`config.mk`:
```
export PLATFORM = ihp-sg13g2
export DESIGN_NAME = score_mux_flat
export DESIGN_NICKNAME = d
export VERILOG_FILES = /design/src/rtl/score_mux_if.sv /design/src/rtl/score_mux.sv /design/src/flat_wrapper.sv
export SDC_FILE = /design/constraint.sdc
export NUM_CORES = 1
export LEC_CHECK = 0
export BUFFER_PORTS_ARGS = -buffer_cell sg13g2_buf_1
export CAP_MARGIN = 20
export CORE_AREA = 20 20 83 86
export CTS_BUF_LIST = sg13g2_buf_4 sg13g2_buf_8
export CTS_CLUSTER_DIAMETER = 100
export DETAILED_ROUTE_END_ITERATION = 12
export DIE_AREA = 0 0 103 106
export SLEW_MARGIN = 20
export SYNTH_ARGS = -nofsm -noshare
export SYNTH_HDL_FRONTEND = slang
export SYNTH_SLANG_ARGS = --single-unit
```
`constraint.sdc`:
```
create_clock -name clk -period 1.1 [get_ports clk]
set_input_delay 0 -clock clk [delete_from_list [all_inputs] [get_ports clk]]
set_output_delay 0 -clock clk [all_outputs]
set_load 0.05 [all_outputs]
```
`src/rtl/score_mux_if.sv`:
```
`default_nettype none
// ============================================================================
// Module   : score_mux_if
// Purpose  : Bundles the score inputs and display outputs of score_mux.
//            The master side (game logic / board model) drives digits and
//            observes the display pins. The slave side (score_mux) samples
//            digits and drives the display pins.
// Signals  : digits [4*NUM_DIGITS] packed BCD scores, digit k in [4k+3:4k]
//            seg    [7]            segments {g,f,e,d,c,b,a}, active-high
//            an     [NUM_DIGITS]   one-hot digit enable, active-high
//            frame  [1]            pulse at the first cycle of digit 0's slot
// Revision : 1.0 - initial release
// ============================================================================
interface score_mux_if #(
    parameter int NUM_DIGITS = 2
);
    logic [4*NUM_DIGITS-1:0] digits;
    logic [6:0]              seg;
    logic [NUM_DIGITS-1:0]   an;
    logic                    frame;

    modport master (output digits, input seg, input an, input frame);
    modport slave  (input digits, output seg, output an, output frame);
endinterface
`default_nettype wire

```
`src/rtl/score_mux.sv`:
```
`default_nettype none
// ============================================================================
// Module   : score_mux
// Purpose  : Time-multiplexed seven-segment driver for the score display.
//            Cycles through NUM_DIGITS BCD digits. Each digit owns a slot of
//            SLOT_CYCLES clocks, and the first DEAD_CYCLES of every slot are
//            blanked to stop ghosting. All outputs come from flops.
// Ports    : clk      system clock
//            reset_n  asynchronous active-low reset
//            bus      score_mux_if.slave (digits in; seg, an, frame out)
// Options  : SCORE_MUX_BLINK_EN - when defined, any digit >= WIN_SCORE
//            (game over) blanks the whole display while the MSB of a
//            free-running BLINK_WIDTH-bit counter is 0.
// Revision : 1.0 - initial release
// ============================================================================
module score_mux #(
    parameter int NUM_DIGITS  = 2,
    parameter int SLOT_CYCLES = 1,
    parameter int DEAD_CYCLES = 0,
    parameter int BLINK_WIDTH = 10,
    parameter int WIN_SCORE   = 9
) (
    input  wire logic   clk,
    input  wire logic   reset_n,
    score_mux_if.slave  bus
);
    localparam int SC_W  = (SLOT_CYCLES > 1) ? $clog2(SLOT_CYCLES) : 1;
    localparam int IDX_W = (NUM_DIGITS  > 1) ? $clog2(NUM_DIGITS)  : 1;
    localparam logic [SC_W-1:0]  SC_LAST  = SC_W'(SLOT_CYCLES - 1);
    localparam logic [IDX_W-1:0] IDX_LAST = IDX_W'(NUM_DIGITS - 1);

    logic [SC_W-1:0]       sc;
    logic [IDX_W-1:0]      idx;
    logic [3:0]            cur_val;
    logic [NUM_DIGITS-1:0] an_hot;
    logic                  dead;
    logic                  blink_off;
    logic                  blanked;
    logic [6:0]            seg_q;
    logic [NUM_DIGITS-1:0] an_q;
    logic                  frame_q;

    function automatic logic [6:0] seg_decode(input logic [3:0] v);
        logic [6:0] s;
        case (v)
            4'd0:    s = 7'b0111111;
            4'd1:    s = 7'b0000110;
            4'd2:    s = 7'b1011011;
            4'd3:    s = 7'b1001111;
            4'd4:    s = 7'b1100110;
            4'd5:    s = 7'b1101101;
            4'd6:    s = 7'b1111101;
            4'd7:    s = 7'b0000111;
            4'd8:    s = 7'b1111111;
            4'd9:    s = 7'b1101111;
            default: s = 7'b1000000;   // non-BCD shows a dash
        endcase
        return s;
    endfunction

    // Slot counter and digit index
    always_ff @(posedge clk or negedge reset_n) begin
        if (!reset_n) begin
            sc  <= '0;
            idx <= '0;
        end else if (sc == SC_LAST) begin
            sc  <= '0;
            idx <= (idx == IDX_LAST) ? '0 : idx + 1'b1;
        end else begin
            sc  <= sc + 1'b1;
        end
    end

    // Select the current digit and build its enable. A compare loop keeps
    // indexing in range even when NUM_DIGITS is not a power of two.
    always_comb begin
        cur_val = 4'd0;
        an_hot  = '0;
        for (int k = 0; k < NUM_DIGITS; k++) begin
            if (idx == IDX_W'(k)) begin
                cur_val   = bus.digits[4*k +: 4];
                an_hot[k] = 1'b1;
            end
        end
    end

    generate
        if (DEAD_CYCLES > 0) begin : g_dead
            assign dead = (sc < SC_W'(DEAD_CYCLES));
        end else begin : g_no_dead
            assign dead = 1'b0;
        end
    endgenerate

`ifdef SCORE_MUX_BLINK_EN
    logic [BLINK_WIDTH-1:0] bc;
    logic                   game_over;

    always_ff @(posedge clk or negedge reset_n) begin
        if (!reset_n) begin
            bc <= '0;
        end else begin
            bc <= bc + BLINK_WIDTH'(1);
        end
    end

    always_comb begin
        game_over = 1'b0;
        for (int k = 0; k < NUM_DIGITS; k++) begin
            if (int'(bus.digits[4*k +: 4]) >= WIN_SCORE) begin
                game_over = 1'b1;
            end
        end
    end

    // Off half of the blink period: the MSB low blanks the display
    assign blink_off = game_over & ~bc[BLINK_WIDTH-1];
`else
    assign blink_off = 1'b0;
`endif

    assign blanked = dead | blink_off;

    // Output registers. The frame pulse ignores blanking so that the refresh
    // timing stays visible during dead time and blinking.
    always_ff @(posedge clk or negedge reset_n) begin
        if (!reset_n) begin
            seg_q   <= '0;
            an_q    <= '0;
            frame_q <= 1'b0;
        end else begin
            if (blanked) begin
                seg_q <= '0;
                an_q  <= '0;
            end else begin
                seg_q <= seg_decode(cur_val);
                an_q  <= an_hot;
            end
            frame_q <= (sc == '0) && (idx == '0);
        end
    end

    assign bus.seg   = seg_q;
    assign bus.an    = an_q;
    assign bus.frame = frame_q;
endmodule
`default_nettype wire

```
`src/flat_wrapper.sv`:
```
// flat-port wrapper written by rule: the top's interface ports become plain ports
module score_mux_flat 
#(
    parameter int NUM_DIGITS  = 2,
    parameter int SLOT_CYCLES = 1,
    parameter int DEAD_CYCLES = 0,
    parameter int BLINK_WIDTH = 10,
    parameter int WIN_SCORE   = 9
)
  (clk, reset_n, bus_digits, bus_seg, bus_an, bus_frame);
  score_mux_if #(.NUM_DIGITS(NUM_DIGITS)) bus_i ();
  input  wire logic clk;
  input  wire logic reset_n;
  input wire logic [$bits(bus_i.digits)-1:0] bus_digits;
  output wire logic [$bits(bus_i.seg)-1:0] bus_seg;
  output wire logic [$bits(bus_i.an)-1:0] bus_an;
  output wire logic [$bits(bus_i.frame)-1:0] bus_frame;
  assign bus_i.digits = bus_digits;
  assign bus_seg = bus_i.seg;
  assign bus_an = bus_i.an;
  assign bus_frame = bus_i.frame;
  score_mux #(.NUM_DIGITS(NUM_DIGITS), .SLOT_CYCLES(SLOT_CYCLES), .DEAD_CYCLES(DEAD_CYCLES), .BLINK_WIDTH(BLINK_WIDTH), .WIN_SCORE(WIN_SCORE)) u_core (.clk(clk), .reset_n(reset_n), .bus(bus_i));
endmodule
```
Yosys cells after proc, flatten, opt, wreduce, memory -nomap -nowiden
Memory sizes are Yosys's and may differ from the RTL's. A register that Yosys moved wholly into a read port is not among the register bits.
Cells that the tools add are included.
{"block": "classes", "n_addsub": 2, "n_mux": 5, "n_bitwise": 2, "reduce_logical": 2}
{"operator": "$mux W1", "n": 4}
{"operator": "$mux W4", "n": 1}
{"operator": "$add A1 B1 Y1 const B", "n": 2}
{"operator": "$not A1 Y1", "n": 2}
{"operator": "$logic_and A1 B1 Y1", "n": 1}
{"operator": "$logic_not A1 Y1", "n": 1}
{"block": "word_totals", "regBits": 5, "mem_bits_ro": 112, "inputBits": 10, "out_inout_bits": 10, "word_cells": 16, "n_memories": 1}
{"name": "(no name shown)", "depth": 16, "width": 7, "read_ports": 1, "rd_ports_with_merged_regs": 1, "write_ports": 0, "line": "score_mux.sv:45", "text": "case (v)"}

Logic depth before layout (Yosys ltp)
Gate-level depths: netlist of run 1.
{"block": "depth", "word_depth": 2, "depth_mapped": 5, "ltp_nobuf": 4}

Least setup slack after synthesis of run 1
Ideal clock, no wire load.
{"block": "synth_path", "path_type": "register to register", "from": "register u_core.idx", "to": "register u_core.seg_q[3] (netlist: u_core.bus.seg[3])", "setup_ps": 121, "arrival_time_ps": 976, "slack_ps": 3, "path_stages_with_launch": 6, "path_buffers": 1, "period_less_slack_ps": 1097, "cell_sequence": "dfrbpq_1 buf_8 mux2_2 or2_2 nor3_2 nor3_1"}
{"block": "synth_via", "elab_chain_len": 1}
{"item": "from (decl)", "line": "score_mux.sv:33", "text": "logic [IDX_W-1:0] idx;"}
{"item": "from (signal assigned)", "line": "score_mux.sv:68", "text": "idx <= (idx == IDX_LAST) ? '0 : idx + 1'b1;"}
{"item": "$mux W4", "line": "score_mux.sv:80", "text": "if (idx == IDX_W'(k)) begin"}
{"item": "to (decl)", "line": "score_mux.sv:39", "text": "logic [6:0] seg_q;"}
No other way between the ends.
A chain may end at the register's enable or synchronous reset.

Final worst setup path of run 1
Ends and elaborated chain as after synthesis.

==> summary.md, run 1 <==
- status: finished clean
- PwrDens: 753.2 nW/µm²
- global-route wire length before repair: 2757 µm
- fill count: 269
- setup total negative slack: 0 ns
- first-pass iteration count of the detailed router: 4
- count of different cell masters after synthesis: 16
- Hold Violations, Final: 0
- Global Route Usage Sum: 2.447%
- # Max-Cap Violations: 0
- worst path required time: 1.13 ns
- count of input and output buffers: 19
- timing-limited maximum frequency: 1.007 GHz
- source-to-sink clock delay at the later pin of the worst-skew pair: 0.16 ns
- category of the worst setup path launch point: flop
- post-detail-place hpwl: 1335 µm
- aggregate global routing overflow: 0
- number of DRC violations after detailed-routing iteration 0: 21
- fraction of final layout cells sized beyond drive strength 1: 14.06%
- Synthesized Nets: 51
- worst reg-to-reg setup slack: 0.11 ns
- # Post-CTS Setup Buffers: 0
- max-fanout violation count: 0
- detailed-routed wire length on Metal4: 21 µm
- average cell area after synthesis: 19.12 µm²
- Max Fanout on Critical Path: 7
- number of clock sinks: 9
- post-DR vias/cell: 5.703
- area growth from synthesis to layout: 21.76%
- number of synthesized register bits: 9
- Placement Rows: 16
- # IOs: 20
- count of unresolved DRC violations after routing: 0
- Post-Route Skew: 0.002120 ns
- final setup vio count: 0
- Final Cycle Share: 90.25%
- total number of H-tree levels: 1
- Gate Count Post-Synth: 41
- relative slew slack: 90.73%
- wire length on Metal2: 749 µm
- total number of nets in the final design: 75
- warnings from Yosys: 1
- Post-Syn Area: 783.8 µm²
- post-layout worst setup margin: 0.1072 ns
- maximum root-to-sink buffer count: 2
- total area of multi-input combinational cells: 295.7 µm²
- Chip Width: 103 µm
- post-CTS clock slew at the launch and capture registers of the worst setup and hold paths: 0.04 ns
- floorplan die area: 10920 µm²
- Pleak: 178.9 nW
- clock network fraction of design power: 24.3%
- Gate power share: 12.4%
- clock tree root buffer cell: sg13g2_buf_4
- via count of the first global-routing pass: 404
- antenna cell count: 0
- share of total power in sequential cells: 63.3%
- fraction of the yosys area taken by sequential cells: 56.26%
- number of clock buffers inserted by TritonCTS: 3
- number of antenna-violating nets in the routed design: 0
- P_int: 0.5811 mW
- Worst Hold Class: input pin to async pin
- transition at the pin with the smallest max-transition slack: 0.2325 ns
- die boundary height: 106 µm
- maximum ir drop on the vdd rail: 0.001156 V
- critical path type: flop to flop
- Tapcells: 0
- share of total power consumed by net switching: 19.13%
- number of buffers inserted by hold repair at cts: 0
- routability-driven placement congestion ratio: 0.5526
- number of antenna violations at the first check in global routing: 0
- shortest clock period the worst path allows after layout: 0.9928 ns
- sequential cell area: 440.9 µm²
- final wirelength: 1610 µm
- max-slew violations: 0
- core area: 3774 µm²
- nature of the critical path endpoint: flop
- Metal3 routed wirelength: 839 µm
- Net Switching: 0.1376 mW
- Setup Slack @ Placement: 0.1399 ns
- TritonCTS clock tree: done
- detail-routed net length per standard cell: 25.16 µm
- setup repair after global routing missed its margin: false
- maximum number of pins on one net before global-route repair: 9
- Via Count: 365
- signal arrival time at the worst endpoint: 1.02 ns
- number of gates resized after CTS: 0
- highest metal used: Metal4
- starting density of the core: 20.77%
[power groups by stage]
stage / sequential (mW) / combinational (mW) / clock [mW]
floorplan: 0.493 / 0.0274 / 0
global placement: 0.459 / 0.0889 / 0
detailed placement: 0.459 / 0.0902 / 0
CTS: 0.455 / 0.0907 / 0.179
global route: 0.456 / 0.0984 / 0.192
finish: 0.455 / 0.0894 / 0.174
[cells in the mapped netlist (all sizes together)]
cell    number  area (µm²)
nand2b       1       9.072
nor3         2       25.40
or2          1       10.89
inv          3       16.33
nand2        3       21.77
mux2         4       79.83
a22oi        2       21.70
and3         1       12.70
o21ai        6       54.43
and2         2       18.14
a21oi        3       27.22
buf          2       30.84
nor2         2       14.52
dfrbpq       9       440.9
[worst max-delay path, cell delays in order, from the launching register on]
cell and delay, ns:
sg13g2_dfrbpq_1 0.23, sg13g2_buf_1 0.15, sg13g2_mux2_2 0.23, sg13g2_o21ai_1 0.06, sg13g2_o21ai_1 0.09, sg13g2_nor3_1 0.09
[placed cells by master, fill, tap and decap left out, drive strengths merged, types with 2 or more instances in the layout]
cell type	count
a21oi	3
a22oi	2
and2	2
buf	24
dfrbpq	9
inv	4
mux2	4
nand2	3
nor2	2
nor3	2
o21ai	6
[logic make-up after synthesis]
| logic type | after synthesis | share of synthesized area [%] |
|---|---|---|
| buffers and inverters | 5 | 6.019 |
| AOI/OAI and AO/OA | 11 | 13.19 |
| DFF | 9 | 56.26 |
| and+or+nand+nor | 12 | 14.35 |
| muxes | 4 | 10.19 |
[final cells by class]
cell class	count	area share, %
multi-input combinational	27	30.99
inverter	3	1.711
clock inverter	1	0.5703
sequential	9	46.20
timing repair buffer	21	15.97
clock buffer	3	4.563
[metrics by stage]
step	util (%)	instance area, µm²	hold slack (ns)	power [mW]	instances
floorplan	-	783.8	0.09701	0.5202	41
global placement	23.99	905.4	0.1758	0.5481	60
detailed placement	23.99	905.4	0.1783	0.5493	60
CTS	25.29	954.4	0.006184	0.7248	64
global route	25.29	954.4	0.004337	0.7466	64
finish	25.29	954.4	0.005976	0.7189	64
[per-layer routing]
layer	track usage [%]	up-vias
Metal4	0	0
Metal2	6.345	167
Metal5	0	-
Metal1	-	193
Metal3	3.818	5
[flip-flops by register name, indices dropped and copies added (netlist names)]
signal / cells
u_core.idx: 1
u_core.bus.an: 1
u_core.bus.seg: 7
[final timing paths]
kind,startpoint,end,cells after the start
max,u_core.idx$_DFF_PN0_,u_core.bus.seg[3]$_DFF_PN0_,5
min,reset_n,u_core.bus.an[1]$_DFF_PN0_,1
max reg2reg,u_core.idx$_DFF_PN0_,u_core.bus.seg[3]$_DFF_PN0_,5
min reg2reg,u_core.idx$_DFF_PN0_,u_core.bus.an[1]$_DFF_PN0_,1
max in group asynchronous,reset_n,u_core.bus.seg[3]$_DFF_PN0_,2
min in group clk,bus_digits[4],u_core.bus.seg[4]$_DFF_PN0_,3
No activity file was read; power rests on OpenSTA's default activity.
==> run 2: changes to the inputs <==
--- a/config.mk
+++ b/config.mk
@@ -5,6 +5,7 @@
 export SDC_FILE = /design/constraint.sdc
 export NUM_CORES = 1
 export LEC_CHECK = 0
+export ABC_AREA = 1
 export BUFFER_PORTS_ARGS = -buffer_cell sg13g2_buf_1
 export CAP_MARGIN = 20
 export CORE_AREA = 20 20 83 86
@@ -12,6 +13,7 @@
 export CTS_CLUSTER_DIAMETER = 100
 export DETAILED_ROUTE_END_ITERATION = 12
 export DIE_AREA = 0 0 103 106
+export MAX_ROUTING_LAYER = Metal4
 export SLEW_MARGIN = 20
 export SYNTH_ARGS = -nofsm -noshare
 export SYNTH_HDL_FRONTEND = slang
==> summary.md, run 2 <==
- warnings from Yosys: 1, unchanged
- Post-Route Skew: 0.001991 ns, -0.0001281 ns
- count of different cell masters after synthesis: 16, unchanged
- Worst Hold Class: input pin to async pin
- count of unresolved DRC violations after routing: 0, unchanged
- worst path required time: 1.15 ns, +0.02 ns
- Final Cycle Share: 83.18%, -7.1 points
- global-route wire length before repair: 2390 µm, -13%
- post-CTS clock slew at the launch and capture registers of the worst setup and hold paths: 0.04 ns, about the same
- Tapcells: 0, unchanged
- number of flip-flops in the largest register: 7, unchanged
- proportion of netlist area held by the largest area contributor: 51.70%, -4.6 points
- average cell area after synthesis: 14.96 µm², -22%
- first-pass iteration count of the detailed router: 3, -1
- highest metal used: Metal3
- maximum root-to-sink buffer count: 2, unchanged
- Gate Count Post-Synth: 57, +39%
- max-slew violations: 0, unchanged
- detailed-routed wire length on Metal4: 0 µm, -100%
- category of the worst setup path launch point: flop
- aggregate global routing overflow: 0, unchanged
- Via Count: 381, +4.4%
- clock tree root buffer cell: sg13g2_buf_4
- # Max-Cap Violations: 0, unchanged
- number of clock sinks: 9, unchanged
- Post-Syn Area: 852.8 µm², +8.8%
- antenna cell count: 0, unchanged
- number of synthesized register bits: 9, unchanged
- synth top area cells: sg13g2_dfrbpq_1 (52%), sg13g2_nand2_2 (11%), sg13g2_nand2_1 (8.5%)
- Chip Width: 103 µm, unchanged
- number of gates resized after CTS: 0, unchanged
- series of cell instances along the critical path: buf_2 -> inv_8 -> nand2_1 -> nand2_2 -> nand2_2 -> nand3_1 -> nor2_1 -> nor2_1
- Slowest cell on crit path: sg13g2_dfrbpq_1
- depth of the worst register-to-register path: 8, +3
- via count of the first global-routing pass: 400, -0.99%
- fill count: 271, +0.74%
- starting density of the core: 22.60%, +1.8 points
- floorplan die area: 10920 µm², unchanged
- cell type group with the largest total delay on the critical path: simple AND/OR/NAND/NOR gates
- signal arrival time at the worst endpoint: 0.96 ns, -0.06 ns
- core area: 3774 µm², unchanged
- Top FF cell, synth: sg13g2_dfrbpq_1
- max-fanout violation count: 0, unchanged
- Global Route Usage Sum: 3.045%, +0.60 points
- count of input and output buffers: 19, unchanged
- post-DR vias/cell: 4.704, -18%
- Finished Layout Cells: 81, +27%
- number of antenna-violating nets in the routed design: 0, unchanged
- number of antenna violations at the first check in global routing: 0, unchanged
- most frequent standard cell in the layout excluding fill and tap cells: sg13g2_buf_1
- buffers plus inverters on the worst setup path: 2, +1
- shortest clock period the worst path allows after layout: 0.9150 ns, -0.07780 ns
- library cell occupying the most area in the post-synthesis netlist: sg13g2_dfrbpq_1
- routability-driven placement congestion ratio: 0.6205, +12%
- Hold WS: 0.03902 ns, +0.03304 ns
- Layout Utilization: 27.79%, +2.5 points
- timing-limited maximum frequency: 1.093 GHz, +8.5%
- commonest non-fill, non-tap cells in the layout: sg13g2_buf_1 (20), sg13g2_nand2_1 (10), sg13g2_nand2_2 (9), sg13g2_dfrbpq_1 (9), sg13g2_inv_1 (8)
- fraction of the yosys area taken by sequential cells: 51.70%, -4.6 points
- most instantiated library cell after synthesis: sg13g2_nand2_1
- Synthesized Nets: 67, +31%
- number of instances in the placed design: 77, +28%
- total number of H-tree levels: 1, unchanged
- maximum ir drop on the vdd rail: 0.006917 V, +500%
- critical path type: flop to flop
- number of DRC violations after detailed-routing iteration 0: 26, +24%
- top cells by instance count after synthesis: sg13g2_nand2_1 (10), sg13g2_dfrbpq_1 (9), sg13g2_nand2_2 (9), sg13g2_inv_1 (7), sg13g2_nor2_1 (7)
- Max Fanout on Critical Path: 8, +1
- PwrDens: 685.3 nW/µm², -9.0%
- total number of nets in the final design: 92, +23%
- post-detail-place hpwl: 1317 µm, -1.3%
- relative slew slack: 91.05%, +0.32 points
- maximum number of pins on one net before global-route repair: 9, unchanged
- setup total negative slack: 0 ns, unchanged
- nature of the critical path endpoint: flop
- number of clock buffers inserted by TritonCTS: 3, unchanged
- maximum cell stage delay along the critical path: 0.20 ns, -0.03 ns
- die boundary height: 106 µm, unchanged
- TritonCTS clock tree: done
- Critical R2R Capture: u_core.bus.seg[1]$_DFF_PN0_
- final setup vio count: 0, unchanged
- # IOs: 20, unchanged
- source-to-sink clock delay at the later pin of the worst-skew pair: 0.16 ns, about the same
- detail-routed net length per standard cell: 18.46 µm, -27%
- # Post-CTS Setup Buffers: 0, unchanged
- status: finished clean
- area growth from synthesis to layout: 22.98%
- fraction of final layout cells sized beyond drive strength 1: 23.46%, +9.4 points
- Metal3 routed wirelength: 679 µm, -19%
- transition at the pin with the smallest max-transition slack: 0.2244 ns, -0.008141 ns
- Pleak: 173.2 nW, -3.2%
- Placement Rows: 16, unchanged
- Hold Violations, Final: 0, unchanged
- final wirelength: 1495 µm, -7.1%
- Reg2Reg Launch Point: u_core.idx$_DFF_PN0_
- number of buffers inserted by hold repair at cts: 0, unchanged
- worst reg-to-reg setup slack: 0.19 ns, +0.08 ns
- wire length on Metal2: 815 µm, +8.8%
- setup repair after global routing missed its margin: false
-- run 2: cell types whose count changed in the layout (fill, tap and decap cells not counted), sizes merged, moves of 2 or more --
| cell | change |
|---|---|
| o21ai | -5 |
| nand2 | +16 |
| a22oi | -2 |
| mux2 | -4 |
| nor2 | +7 |
| and2 | -2 |
| nor3 | -2 |
| inv | +7 |
-- run 2: cell families (layout without fill, tap and decap cells) --
| group | count (synthesis) | after routing | share of synthesized area [%] |
|---|---|---|---|
| AND/OR/NAND/NOR | 32 | 32 | 33.40 |
| buffers and inverters | 11 | 35 | 9.574 |
| AO/OA/AOI/OAI | 5 | 5 | 5.319 |
| flip-flops | 9 | 9 | 51.70 |
-- run 2: stage by stage --
step	setup slack (ns)	area [µm²]	power (mW)
6_report	0.1850	1049	0.7187
5_1_grt	0.09130	1049	0.7412
4_1_cts	0.1794	1049	0.7242
3_5_place_dp	0.1938	999.7	0.5531
3_3_place_gp	0.2130	999.7	0.5523
2_1_floorplan	0.1077	852.8	0.5241
-- run 2: cell type report --
class / instances / area (µm²) / share of cell area [%]
Clock buffer: 3 / 43.55 / 4.152
Clock inverter: 1 / 5.443 / 0.5190
Inverter: 10 / 74.39 / 7.093
Multi-Input combinational cell: 37 / 330.2 / 31.49
Sequential cell: 9 / 440.9 / 42.04
Timing Repair Buffer: 21 / 154.2 / 14.71
-- run 2: how the worst max path moves through the flow --
stage	startpoint	end	slack, ns	cells past startpoint
final	u_core.idx$_DFF_PN0_	u_core.bus.seg[1]$_DFF_PN0_	0.19	8
after global routing	u_core.idx$_DFF_PN0_	u_core.bus.seg[0]$_DFF_PN0_	0.09	8
after CTS	u_core.idx$_DFF_PN0_	u_core.bus.seg[1]$_DFF_PN0_	0.18	8
after detailed placement	u_core.idx$_DFF_PN0_	u_core.bus.seg[1]$_DFF_PN0_	0.19	8
after global placement	u_core.idx$_DFF_PN0_	u_core.bus.seg[3]$_DFF_PN0_	0.21	8
after floorplan	u_core.idx$_DFF_PN0_	u_core.bus.seg[0]$_DFF_PN0_	0.11	7
-- run 2: per-layer routing --
metal	global-route usage [%]	vias to the layer above
Metal3	3.193	0
Metal1	-	225
Metal4	0	0
Metal5	-	-
Metal2	5.885	156
-- run 2: power breakdown --
part           switching, mW  total (mW)  internal (mW)
combinational         0.0672      0.0923         0.0250
clock                 0.0686       0.171          0.102
sequential           0.00243       0.455          0.453
total                  0.138       0.719          0.580
